File: config.mk
export PLATFORM = asap7
export DESIGN_NAME = alu_sched
export DESIGN_NICKNAME = d
export VERILOG_FILES = /design/src/rtl/alu_sched.sv
export SDC_FILE = /design/constraint.sdc
export NUM_CORES = 1
export LEC_CHECK = 0
export ABC_AREA = 1
export BUFFER_PORTS_ARGS = -buffer_cell BUFx4_ASAP7_75t_R
export CAP_MARGIN = 20
export CORE_AREA = 1 1 8.1 11.1
export CORNER = BC
export CTS_CLUSTER_DIAMETER = 5
export DETAILED_ROUTE_END_ITERATION = 10
export DIE_AREA = 0 0 9.1 12.1
export GPL_ROUTABILITY_DRIVEN = 0
export PLACE_DENSITY = 0.79
export SYNTH_ARGS = -nofsm -noshare
export SYNTH_HDL_FRONTEND = slang
export SYNTH_SLANG_ARGS = --single-unit
File: constraint.sdc
# times in ps, capacitances in fF
create_clock -name clk -period 190 [get_ports clk]
set_clock_uncertainty 5 [all_clocks]
set_input_delay 9.5 -clock clk [delete_from_list [all_inputs] [get_ports clk]]
set_output_delay 9.5 -clock clk [all_outputs]
set_load 10 [all_outputs]
File: src/rtl/alu_sched.sv
// ---------------------------------------------------------------------------
// alu_sched
//
// Shares one external 8-bit combinational ALU between two requesters
// (port 0 and port 1). A round-robin arbiter picks one valid request while
// idle. The scheduler registers the winner's opcode and operands onto the ALU
// bus, gives the ALU one cycle to settle, and then captures the result into
// that port's response slot. The slot is held until the port consumes it.
//
// Sequence per operation: IDLE (accept) -> EXEC (ALU settles, capture at end)
// -> RESP (hold until rspN_ready) -> IDLE. At most one operation is in flight,
// so peak throughput is one operation every three clocks.
//
// Configuration macro:
//   ALU_SCHED_FIXED_PRIO_EN  defined   : port 0 always wins a tie. Port 1 can
//                                        starve and no grant history is kept.
//                            undefined : round-robin. When both ports request,
//                                        the port that did not win last time
//                                        is granted. Port 0 wins the first tie
//                                        after reset.
//
// Ports:
//   clk, rst            clock (rising edge), asynchronous active-high reset
//   reqN_valid/ready    N=0,1 request handshake. ready is combinational and is
//                       only ever high in IDLE, for the arbitration winner.
//   reqN_op/a/b         N=0,1 opcode and operands, sampled on accept
//   rspN_valid/ready    N=0,1 response handshake
//   rspN_ans/zero       N=0,1 captured result. Holds its value after the
//                       response is consumed.
//   alu_op/a/b          registered ALU inputs. An illegal opcode is sent as 000.
//   alu_ans/zero        combinational ALU outputs
// ---------------------------------------------------------------------------
module alu_sched #(
  parameter int                DATA_W = 8,
  parameter int                OP_W   = 3,
  parameter logic [OP_W-1:0]   OP_ILL = 3'b101
) (
  input  logic              clk,
  input  logic              rst,

  input  logic              req0_valid,
  output logic              req0_ready,
  input  logic [OP_W-1:0]   req0_op,
  input  logic [DATA_W-1:0] req0_a,
  input  logic [DATA_W-1:0] req0_b,

  input  logic              req1_valid,
  output logic              req1_ready,
  input  logic [OP_W-1:0]   req1_op,
  input  logic [DATA_W-1:0] req1_a,
  input  logic [DATA_W-1:0] req1_b,

  output logic              rsp0_valid,
  input  logic              rsp0_ready,
  output logic [DATA_W-1:0] rsp0_ans,
  output logic              rsp0_zero,

  output logic              rsp1_valid,
  input  logic              rsp1_ready,
  output logic [DATA_W-1:0] rsp1_ans,
  output logic              rsp1_zero,

  output logic [OP_W-1:0]   alu_op,
  output logic [DATA_W-1:0] alu_a,
  output logic [DATA_W-1:0] alu_b,
  input  logic [DATA_W-1:0] alu_ans,
  input  logic              alu_zero
);

  typedef enum logic [1:0] {
    IDLE = 2'd0,
    EXEC = 2'd1,
    RESP = 2'd2
  } state_e;

  state_e              state_q,      state_d;
  logic                gnt_q,        gnt_d;       // port owning the in-flight op
  logic                ill_q,        ill_d;       // in-flight op had the illegal opcode
  logic [OP_W-1:0]     alu_op_q,     alu_op_d;
  logic [DATA_W-1:0]   alu_a_q,      alu_a_d;
  logic [DATA_W-1:0]   alu_b_q,      alu_b_d;
  logic                rsp0_valid_q, rsp0_valid_d;
  logic [DATA_W-1:0]   rsp0_ans_q,   rsp0_ans_d;
  logic                rsp0_zero_q,  rsp0_zero_d;
  logic                rsp1_valid_q, rsp1_valid_d;
  logic [DATA_W-1:0]   rsp1_ans_q,   rsp1_ans_d;
  logic                rsp1_zero_q,  rsp1_zero_d;
`ifndef ALU_SCHED_FIXED_PRIO_EN
  logic                last_grant_q, last_grant_d;
`endif

  logic                idle;
  logic                grant1;      // arbitration result: 1 -> port 1 wins
  logic                accept;
  logic [OP_W-1:0]     sel_op;
  logic [DATA_W-1:0]   sel_a;
  logic [DATA_W-1:0]   sel_b;
  logic                sel_ill;
  logic [DATA_W:0]     cap;         // {zero, ans} to be captured at end of EXEC

  // The result slot receives {zero, ans}. An illegal op never reaches the
  // ALU, so whatever the ALU shows for the substituted 000 is discarded.
  function automatic logic [DATA_W:0] capture_result(
    input logic              ill,
    input logic [DATA_W-1:0] ans,
    input logic              zero
  );
    if (ill) begin
      return {1'b1, {DATA_W{1'b0}}};
    end
    return {zero, ans};
  endfunction

  // --- arbitration (combinational, only meaningful in IDLE) ---
  assign idle = (state_q == IDLE);

`ifdef ALU_SCHED_FIXED_PRIO_EN
  assign grant1 = req1_valid & ~req0_valid;
`else
  // last_grant_q == 0 means port 0 won last time, so port 1 takes the tie.
  assign grant1 = req1_valid & (~req0_valid | ~last_grant_q);
`endif

  assign req0_ready = idle & req0_valid & ~grant1;
  assign req1_ready = idle & grant1;
  assign accept     = idle & (req0_valid | req1_valid);

  assign sel_op  = grant1 ? req1_op : req0_op;
  assign sel_a   = grant1 ? req1_a  : req0_a;
  assign sel_b   = grant1 ? req1_b  : req0_b;
  assign sel_ill = (sel_op == OP_ILL);

  assign cap = capture_result(ill_q, alu_ans, alu_zero);

  // --- next-state logic ---
  always_comb begin
    state_d      = state_q;
    gnt_d        = gnt_q;
    ill_d        = ill_q;
    alu_op_d     = alu_op_q;
    alu_a_d      = alu_a_q;
    alu_b_d      = alu_b_q;
    rsp0_valid_d = rsp0_valid_q;
    rsp0_ans_d   = rsp0_ans_q;
    rsp0_zero_d  = rsp0_zero_q;
    rsp1_valid_d = rsp1_valid_q;
    rsp1_ans_d   = rsp1_ans_q;
    rsp1_zero_d  = rsp1_zero_q;
`ifndef ALU_SCHED_FIXED_PRIO_EN
    last_grant_d = last_grant_q;
`endif

    unique case (state_q)
      // IDLE: accept the arbitration winner and drive the ALU bus.
      IDLE: begin
        if (accept) begin
          gnt_d    = grant1;
          ill_d    = sel_ill;
          alu_op_d = sel_ill ? '0 : sel_op;
          alu_a_d  = sel_a;
          alu_b_d  = sel_b;
`ifndef ALU_SCHED_FIXED_PRIO_EN
          last_grant_d = grant1;
`endif
          state_d  = EXEC;
        end
      end

      // EXEC: the ALU has settled on the registered inputs; capture its result.
      EXEC: begin
        if (gnt_q) begin
          rsp1_valid_d = 1'b1;
          rsp1_ans_d   = cap[DATA_W-1:0];
          rsp1_zero_d  = cap[DATA_W];
        end else begin
          rsp0_valid_d = 1'b1;
          rsp0_ans_d   = cap[DATA_W-1:0];
          rsp0_zero_d  = cap[DATA_W];
        end
        state_d = RESP;
      end

      // RESP: hold the response until the owning port takes it.
      RESP: begin
        if (gnt_q) begin
          if (rsp1_ready) begin
            rsp1_valid_d = 1'b0;
            state_d      = IDLE;
          end
        end else begin
          if (rsp0_ready) begin
            rsp0_valid_d = 1'b0;
            state_d      = IDLE;
          end
        end
      end

      default: begin
        state_d = IDLE;
      end
    endcase
  end

  // --- state registers ---
  always_ff @(posedge clk or posedge rst) begin
    if (rst) begin
      state_q      <= IDLE;
      gnt_q        <= 1'b0;
      ill_q        <= 1'b0;
      alu_op_q     <= '0;
      alu_a_q      <= '0;
      alu_b_q      <= '0;
      rsp0_valid_q <= 1'b0;
      rsp0_ans_q   <= '0;
      rsp0_zero_q  <= 1'b0;
      rsp1_valid_q <= 1'b0;
      rsp1_ans_q   <= '0;
      rsp1_zero_q  <= 1'b0;
`ifndef ALU_SCHED_FIXED_PRIO_EN
      last_grant_q <= 1'b1;
`endif
    end else begin
      state_q      <= state_d;
      gnt_q        <= gnt_d;
      ill_q        <= ill_d;
      alu_op_q     <= alu_op_d;
      alu_a_q      <= alu_a_d;
      alu_b_q      <= alu_b_d;
      rsp0_valid_q <= rsp0_valid_d;
      rsp0_ans_q   <= rsp0_ans_d;
      rsp0_zero_q  <= rsp0_zero_d;
      rsp1_valid_q <= rsp1_valid_d;
      rsp1_ans_q   <= rsp1_ans_d;
      rsp1_zero_q  <= rsp1_zero_d;
`ifndef ALU_SCHED_FIXED_PRIO_EN
      last_grant_q <= last_grant_d;
`endif
    end
  end

  assign alu_op     = alu_op_q;
  assign alu_a      = alu_a_q;
  assign alu_b      = alu_b_q;
  assign rsp0_valid = rsp0_valid_q;
  assign rsp0_ans   = rsp0_ans_q;
  assign rsp0_zero  = rsp0_zero_q;
  assign rsp1_valid = rsp1_valid_q;
  assign rsp1_ans   = rsp1_ans_q;
  assign rsp1_zero  = rsp1_zero_q;

endmodule

==> results.toml, run 1 <==
[timing]
hold_viol = 0
rsz0062_at_grt = "yes"
post-route-period-util_pct = 98.5
fmax_ghz = 5.34
finalSetupViolCount = 0
max_slew_margin_pct = 70.8
slew_viol_final = 0
fin_setup_tns_ps = 0
worstMarginPinSlew_ps = 93.4
period_needed_ps = 187
whs_ps = 0.926

[pwr]
p_leak_uw = 0.0278
p_int_uw = 1310
power.density_nw_per_um2 = 46500
power_switching_uw = 1340
combPwrFrac_pct = 64.8
power_frac_seq_pct = 28.1
swShare_pct = 50.5
clkPwrFrac_pct = 7.1
worst_ir_drop_vdd_mv = 9.90
finalPower_uw = 2650

[finish]
layout.cells.most_common = "BUFx2"
n_antenna_cell = 0
stdcell_count = 574
drive_gt1_share_pct = 48.0
area_growth_pct = 63.5
nets = 552
layout_common_cells = "BUFx2 (110), BUFx4 (92), INVx1 (53)"

[run]
maxCapViolCount = 0

[placed_design]
hpwlAfterDp_um = 589
portBuffers = 93
place_inst = 454

[routing]
dr_wl_m4_um = 88
routed_wl_um = 902
first_iter_violations = 18
wl_m3_um = 508
ant_nets = 0
m2_length_um = 260
detail_route.wl_per_cell_um = 1.57
drcViolationCount = 0
dr.pass1.iters = 2
vias_per_cell = 5.51
vias = 3160

[clock_network]
clock_sinks = 44
cts_root_buffer = "BUFx2"
cts_made_buffers = 5
cts_tree = "built"
clk_pin_slew_ps = 32
max-clock-path-buffers = 2
htreeDepth = 2
clk_latency_ps = 42

[synth]
seq_area_frac_synth_pct = 47.9
ys_types = 20
yosysTopAreaCell = "DFFASRHQNx1"
ys.flop_type = "DFFASRHQNx1"
yosys.area.top_type_share_pct = 47.9
synth_area_um2 = 34.8
ys_top_cells_by_area = "DFFASRHQNx1 (48%), OAI21x1 (8.4%), NOR2x1 (6.8%)"
ys_warn_count = 1
synth.avg_cell_area_um2 = 0.141
netlist_instances = 247
ys_seq_elements = 44
async_reset_ff_share_pct = 100

[global_routing]
grt_overflow = 0
grt_pass1_wl_um = 1450
grt_util_all_layers_pct = 10.5
first_global_vias = 3145
grt_max_degree = 28

[floorplan]
fp-row-count = 37
floorplan.initialDensity_pct = 49.3
die_x_um = 9.10
die_h_um = 12.1
io_pins = 94
core_um2 = 70.7
die-area_um2 = 110

[setup_path]
reg2reg_slack_ps = 3
critPathRequiredTime_ps = 214
cp-start-kind = "flop"
crit-reg2reg-capture = "alu_b[7]"
crit_end = "alu_b[7]"
cp.arrival_ps = 211
crit_start = "state_q[1]"
criticalPathCategory = "reg -> reg"
crit_path_end_kind = "flop"
cp_max_fo = 27
r2r-start = "state_q[1]"
rr_worst_depth = 5

[hold_path]
hold_path.class = "in -> reg"

[run_status]
status = "finished, final reports clean"
## cells in the mapped netlist, types with 2 or more instances
cell type / number
INVx2: 3
OAI21x1: 25
DFFASRHQNx1: 44
BUFx2: 3
INVx1: 53
AO21x1: 15
INVx3: 2
NAND2x2: 3
AOI21x1: 17
OA21x2: 9
NAND2x1: 18
NOR2x1: 27
OAI22x1: 16
BUFx6f: 6
## critical path: stages (launching register included)
cell,delay (ps)
DFFASRHQNx1,62
NAND2x2,20
NOR2x1,16
BUFx6f,27
OAI22x1,19
BUFx2,17
## state kept, by name (all words and copies together), names as in the netlist
register,count
gnt_q,1
alu_op,3
rsp1_ans,8
ill_q,1
rsp0_zero,1
state_q,2
last_grant_q,1
alu_a,8
rsp1_valid,1
alu_b,8
rsp1_zero,1
rsp0_ans,8
rsp0_valid,1
## timing repair
action,CTS,global route
pin swaps,1,1
gates resized for setup,1,1
setup buffers,0,7
hold buffers,99,6
endpoints found under the setup margin,1,3
hold endpoints to repair,53,6
gates cloned,0,0
## metal layers
metal | track usage [%] | part of all wire [%] | vias up
M1 | - | - | 1231
M2 | 18.4 | 29 | 1664
M3 | 24.4 | 56 | 217
M4 | 3.61 | 9.8 | 48
M5 | 4.03 | 5.0 | 0
M6 | 0 | 0 | 0
M7 | 0 | 0 | -
## power by group through the flow
| stage | combinational, µW | sequential [µW] | clock, µW |
|---|---|---|---|
| 2_1_floorplan | 1260 | 733 | 0 |
| 3_3_place_gp | 1600 | 752 | 0 |
| 3_5_place_dp | 1610 | 754 | 0 |
| 4_1_cts | 1690 | 743 | 190 |
| 5_1_grt | 1770 | 756 | 199 |
| 6_report | 1720 | 745 | 187 |
## through the flow
step           cell area, µm²  setup slack (ps)  utilization [%]
2_1_floorplan            36.7              30.5                -
3_3_place_gp             48.0              18.8             67.9
3_5_place_dp             48.0              16.2             67.9
4_1_cts                  55.9             0.356             79.1
5_1_grt                  57.0             -2.38             80.6
6_report                 57.0              2.81             80.6
## final cells by class
cell class / instances / area, µm²
inverters: 58 / 2.64
clock inverters: 2 / 0.175
multi-input cells: 133 / 14.2
flip-flops and latches: 44 / 16.7
repair buffers: 213 / 18.7
clock buffers: 6 / 0.539
fillers: 305 / 13.7
well taps: 74 / 2.16
tie cells: 44 / 1.92
## cell families (layout without fill, tap and decap cells)
logic type / count (synthesis) / in the layout / share of synthesized area [%]
buffers and inverters: 69 / 279 / 11.3
other: 1 / 44 / 0.126
and+or+nand+nor: 51 / 51 / 13.6
AOI/OAI and AO/OA: 82 / 82 / 27.2
DFF: 44 / 44 / 47.9
## how the worst min path moves through the flow
| stage | from | end | cells after the start | slack [ps] |
|---|---|---|---|---|
| floorplan | req1_a[0] | alu_a[0] | 2 | 6 |
| CTS | req1_a[2] | alu_a[2] | 5 | 0.1 |
| global route | alu_ans[4] | rsp1_ans[4] | 4 | -0.3 |
| global placement | req1_a[7] | alu_a[7] | 3 | 24 |
| detailed placement | req1_b[5] | alu_b[5] | 3 | 25 |
| finish | req1_b[6] | alu_b[6] | 5 | 0.9 |
Note: power is estimated with default switching activity, not from simulation.
==> inputs of run 2 (changes only) <==
--- a/config.mk
+++ b/config.mk
@@ -8,13 +8,17 @@
 export ABC_AREA = 1
 export BUFFER_PORTS_ARGS = -buffer_cell BUFx4_ASAP7_75t_R
 export CAP_MARGIN = 20
-export CORE_AREA = 1 1 8.1 11.1
+export CELL_PAD_IN_SITES_DETAIL_PLACEMENT = 1
+export CELL_PAD_IN_SITES_GLOBAL_PLACEMENT = 1
+export CORE_AREA = 1 1 9 12.4
 export CORNER = BC
 export CTS_CLUSTER_DIAMETER = 5
 export DETAILED_ROUTE_END_ITERATION = 10
-export DIE_AREA = 0 0 9.1 12.1
+export DIE_AREA = 0 0 10 13.4
 export GPL_ROUTABILITY_DRIVEN = 0
-export PLACE_DENSITY = 0.79
+export HOLD_SLACK_MARGIN = 5.0
+export PLACE_DENSITY = 0.8
+export SKIP_CTS_REPAIR_TIMING = 1
 export SYNTH_ARGS = -nofsm -noshare
 export SYNTH_HDL_FRONTEND = slang
 export SYNTH_SLANG_ARGS = --single-unit
==> results.toml, run 2 (synthesis results as in run 1) <==
[setup_path]
criticalPathCategory = "reg -> reg"
slowest_delay_ps = 48
slowest_stage = "DFFASRHQNx1"
cp_max_fo = 6
cp.arrival_ps = 212
crit_path_end_kind = "flop"
crit_family = "buffers and inverters"
crit_path_cell_trace = "OAI21x1 > BUFx3 > NAND2x1 > NAND2x1 > BUFx2 > NOR2x1 > OAI21x1 > BUFx2"
worst-path-buf-inv = 3
cp-start-kind = "flop"
critPathRequiredTime_ps = 216

[pwr]
clkPwrFrac_pct = 8.0
swShare_pct = 49.9
finalPower_uw = 2730
worst_ir_drop_vdd_mv = 12.3
p_leak_uw = 0.0282
combPwrFrac_pct = 64.3
power.density_nw_per_um2 = 47900
p_int_uw = 1370
power_switching_uw = 1360
power_frac_seq_pct = 27.7

[timing]
post-route-period-util_pct = 97.9
fin_ws_ps = 3.94
whs_ps = -19.1
period_needed_ps = 186
max_slew_margin_pct = 73.3
finalSetupViolCount = 0
worstMarginPinSlew_ps = 85.5
fmax_ghz = 5.37
slew_viol_final = 0
hold_viol = 11

[routing]
wl_m3_um = 596
detail_route.wl_per_cell_um = 1.94
drcViolationCount = 0
ant_nets = 0
dr_wl_m4_um = 119
vias_per_cell = 5.66
routed_wl_um = 1120
dr.pass1.iters = 4
vias = 3265
first_iter_violations = 31
m2_length_um = 367

[clock_network]
cts_root_buffer = "BUFx4"
cts_tree = "built"
htreeDepth = 2
clock_sinks = 44
clk_latency_ps = 43
max-clock-path-buffers = 2
cts_made_buffers = 5
clk_pin_slew_ps = 18

[floorplan]
die_h_um = 13.4
fp-row-count = 41
die_x_um = 10
die-area_um2 = 134
floorplan.initialDensity_pct = 39.7
core_um2 = 87.9
io_pins = 94

[finish]
area_growth_pct = 63.8
n_antenna_cell = 0
stdcell_area_um2 = 57.1
drive_gt1_share_pct = 47.5
layout.cells.most_common = "BUFx2"
nets = 548
layout_common_cells = "BUFx2 (104), BUFx4 (98), INVx1 (53)"

[global_routing]
grt_util_all_layers_pct = 7.56
grt_max_degree = 28
grt_pass1_wl_um = 1290
grt_overflow = 0
first_global_vias = 2725

[placed_design]
portBuffers = 93
hpwlAfterDp_um = 657
placed_area_um2 = 48.3
post-place-ws_ps = 22.5

[run_status]
status = "finished with violations"
violations = "hold timing"

[run]
maxCapViolCount = 0

[hold_path]
hold_path.class = "in -> reg"
-- run 2: worst paths after layout --
| path | start | end | slack (ps) | depth (start not counted) |
|---|---|---|---|---|
| setup / recovery | last_grant_q | alu_op[2] | 4 | 8 |
| hold / removal | req0_a[2] | alu_a[2] | -19 | 3 |
| hold reg to reg | rsp0_ans[0] | rsp0_ans[0] | 34 | 1 |
| max in group asynchronous | rst | last_grant_q | 107 | 5 |
| min in group asynchronous | rst | alu_a[0] | 8 | 4 |
| setup reg to reg | last_grant_q | alu_op[2] | 4 | 8 |
-- run 2: worst min-delay path, stage by stage --
cell,delay (ps)
BUFx4,16
OAI21x1,9
OAI22x1,7
-- run 2: power by group through the flow --
stage | Combinational [µW] | Clock (µW) | Sequential, µW
2_1_floorplan | 1260 | 0 | 733
3_3_place_gp | 1620 | 0 | 755
3_5_place_dp | 1630 | 0 | 757
4_1_cts | 1630 | 222 | 748
5_1_grt | 1810 | 227 | 767
6_report | 1760 | 218 | 757
-- run 2: stage by stage --
stage | instances | hold WS (ps) | util, % | TNS [ps]
5_1_grt | 577 | -20.7 | 64.9 | -1.34
3_3_place_gp | 463 | 24.2 | 55.0 | 0
4_1_cts | 470 | -23.9 | 55.9 | -27.4
3_5_place_dp | 463 | 24.6 | 55.0 | 0
2_1_floorplan | 290 | 6.49 | - | 0
6_report | 577 | -19.1 | 64.9 | 0
-- run 2: per-layer routing --
metal | global-route usage, % | vias to the layer above | part of all wire, %
M1 | - | 1222 | -
M2 | 14.4 | 1792 | 33
M3 | 15.6 | 211 | 53
M4 | 4.32 | 40 | 11
M5 | 2.71 | 0 | 3.5
M6 | 0 | 0 | 0
M7 | 0 | - | 0
-- run 2: area by class of cell --
| cell class | instances | area [µm²] |
|---|---|---|
| Tap cell | 82 | 2.39 |
| Tie cell | 44 | 1.92 |
| Sequential cell | 44 | 16.7 |
| Clock buffer | 7 | 0.816 |
| Multi-Input combinational cell | 133 | 14.2 |
| Timing Repair Buffer | 209 | 18.4 |
| Inverter | 58 | 2.64 |
| Fill cell | 721 | 30.8 |
==> inputs of run 3 (changes only) <==
--- a/config.mk
+++ b/config.mk
@@ -10,14 +10,14 @@
 export CAP_MARGIN = 20
 export CELL_PAD_IN_SITES_DETAIL_PLACEMENT = 1
 export CELL_PAD_IN_SITES_GLOBAL_PLACEMENT = 1
-export CORE_AREA = 1 1 9 12.4
+export CORE_AREA = 1 1 8.8 12
 export CORNER = BC
 export CTS_CLUSTER_DIAMETER = 5
 export DETAILED_ROUTE_END_ITERATION = 10
-export DIE_AREA = 0 0 10 13.4
+export DIE_AREA = 0 0 9.8 13
 export GPL_ROUTABILITY_DRIVEN = 0
 export HOLD_SLACK_MARGIN = 5.0
-export PLACE_DENSITY = 0.8
+export PLACE_DENSITY = 0.84
 export SKIP_CTS_REPAIR_TIMING = 1
 export SYNTH_ARGS = -nofsm -noshare
 export SYNTH_HDL_FRONTEND = slang
==> constraint.sdc (replaced) <==
# times in ps, capacitances in fF
create_clock -name clk -period 220 [get_ports clk]
set_clock_uncertainty 5 [all_clocks]
set_input_delay 11 -clock clk [delete_from_list [all_inputs] [get_ports clk]]
set_output_delay 11 -clock clk [all_outputs]
set_load 10 [all_outputs]
==> results.toml, run 3 (synthesis results as in run 1) <==
[routing]
detail_route.wl_per_cell_um = 2.00
vias = 3242
drcViolationCount = 0
first_iter_violations = 21
routed_wl_um = 1150
wl_m3_um = 654
ant_nets = 0
m2_length_um = 342
dr_wl_m4_um = 74
vias_per_cell = 5.65
dr.pass1.iters = 3

[timing]
hold_viol = 14
post-route-period-util_pct = 94.4
slew_viol_final = 0
finalSetupViolCount = 0
period_needed_ps = 208
max_slew_margin_pct = 73.8
worstMarginPinSlew_ps = 84.0
fin_setup_tns_ps = 0
whs_ps = -8.73
fin_ws_ps = 12.3
rsz0062_at_grt = "no"
fmax_ghz = 4.81

[floorplan]
io_pins = 94
die_h_um = 13
core_um2 = 83.4
die_x_um = 9.80
floorplan.initialDensity_pct = 41.8
die-area_um2 = 127
fp-row-count = 40

[global_routing]
grt_overflow = 0
grt_util_all_layers_pct = 7.82
grt_pass1_wl_um = 1250
first_global_vias = 2676
grt_max_degree = 23

[hold_path]
hold_depth = 4
hold_path.class = "in -> reg"
hp-start = "req0_a[3]"
hold_path_end = "alu_a[3]"

[setup_path]
crit_path_end_kind = "flop"
r2r-start = "state_q[0]"
cp_max_fo = 12
crit-reg2reg-capture = "alu_a[2]"
rr_worst_depth = 6
reg2reg_slack_ps = 12
critPathRequiredTime_ps = 245
criticalPathCategory = "reg -> reg"
cp-start-kind = "flop"
cp.arrival_ps = 233

[clock_network]
clk_latency_ps = 43
clock_sinks = 44
clk_pin_slew_ps = 21
max-clock-path-buffers = 2
htreeDepth = 2
cts_root_buffer = "BUFx4"
cts_made_buffers = 5
cts_tree = "built"

[finish]
n_antenna_cell = 0
area_growth_pct = 63.1
drive_gt1_share_pct = 47.4
nFillCells = 690
layout.core_utilization_pct = 68.1
nets = 547
layout.cells.most_common = "BUFx2"
layout_common_cells = "BUFx2 (102), BUFx4 (98), INVx1 (53)"

[placed_design]
post-place-ws_ps = 37.0
portBuffers = 93
hpwlAfterDp_um = 654

[pwr]
power.density_nw_per_um2 = 42400
finalPower_uw = 2410
worst_ir_drop_vdd_mv = 10.5
p_leak_uw = 0.0277

[run_status]
violations = "hold timing"
status = "finished with violations"

[run]
maxCapViolCount = 0
[run 3: where the power goes]
part           switching (µW)  total [µW]  internal (µW)  leakage [µW]
Sequential                114         644            530       0.00516
Combinational             983        1580            594        0.0219
Clock                    96.0         187           91.1      0.000652
[run 3: cell type report]
class                   instances  area [µm²]  share of cell area, %
clock buffers                   7       0.816                   1.44
inverters                      58        2.64                   4.64
multi-input cells             133        14.2                   25.0
flip-flops and latches         44        16.7                   29.3
well taps                      80        2.33                   4.10
tie cells                      44        1.92                   3.39
repair buffers                208        18.3                   32.1
[run 3: per-layer routing]
| layer | track usage (%) | vias up | part of all wire, % |
|---|---|---|---|
| M5 | 4.44 | 0 | 6.5 |
| M7 | 0 | - | 0 |
| M1 | - | 1220 | - |
| M4 | 2.87 | 69 | 6.5 |
| M3 | 17.0 | 207 | 57 |
| M2 | 14.0 | 1746 | 30 |
| M6 | 0 | 0 | 0 |
[run 3: worst max-delay path by stage]
stage,from,endpoint,slack [ps],cells after the start
after floorplan,last_grant_q,req0_ready,59,3
after global placement,state_q[1],alu_a[0],40,4
after detailed placement,state_q[1],alu_b[5],37,4
after CTS,last_grant_q,req0_ready,0.2,3
after global routing,state_q[0],alu_a[2],8,6
final,state_q[0],alu_a[2],12,6
[run 3: metrics by stage]
step | cell area (µm²) | instances
3_3_place_gp | 48.1 | 460
6_report | 56.8 | 574
2_1_floorplan | 36.7 | 290
5_1_grt | 56.8 | 574
4_1_cts | 48.9 | 467
3_5_place_dp | 48.1 | 460
[run 3: worst max-delay path, cell delays in order (launching register included)]
cell and delay, ps:
DFFASRHQNx1 60, NAND2x2 14, NOR2x1 41, BUFx6f 29, OAI21x1 13, OAI22x1 11, BUFx2 16
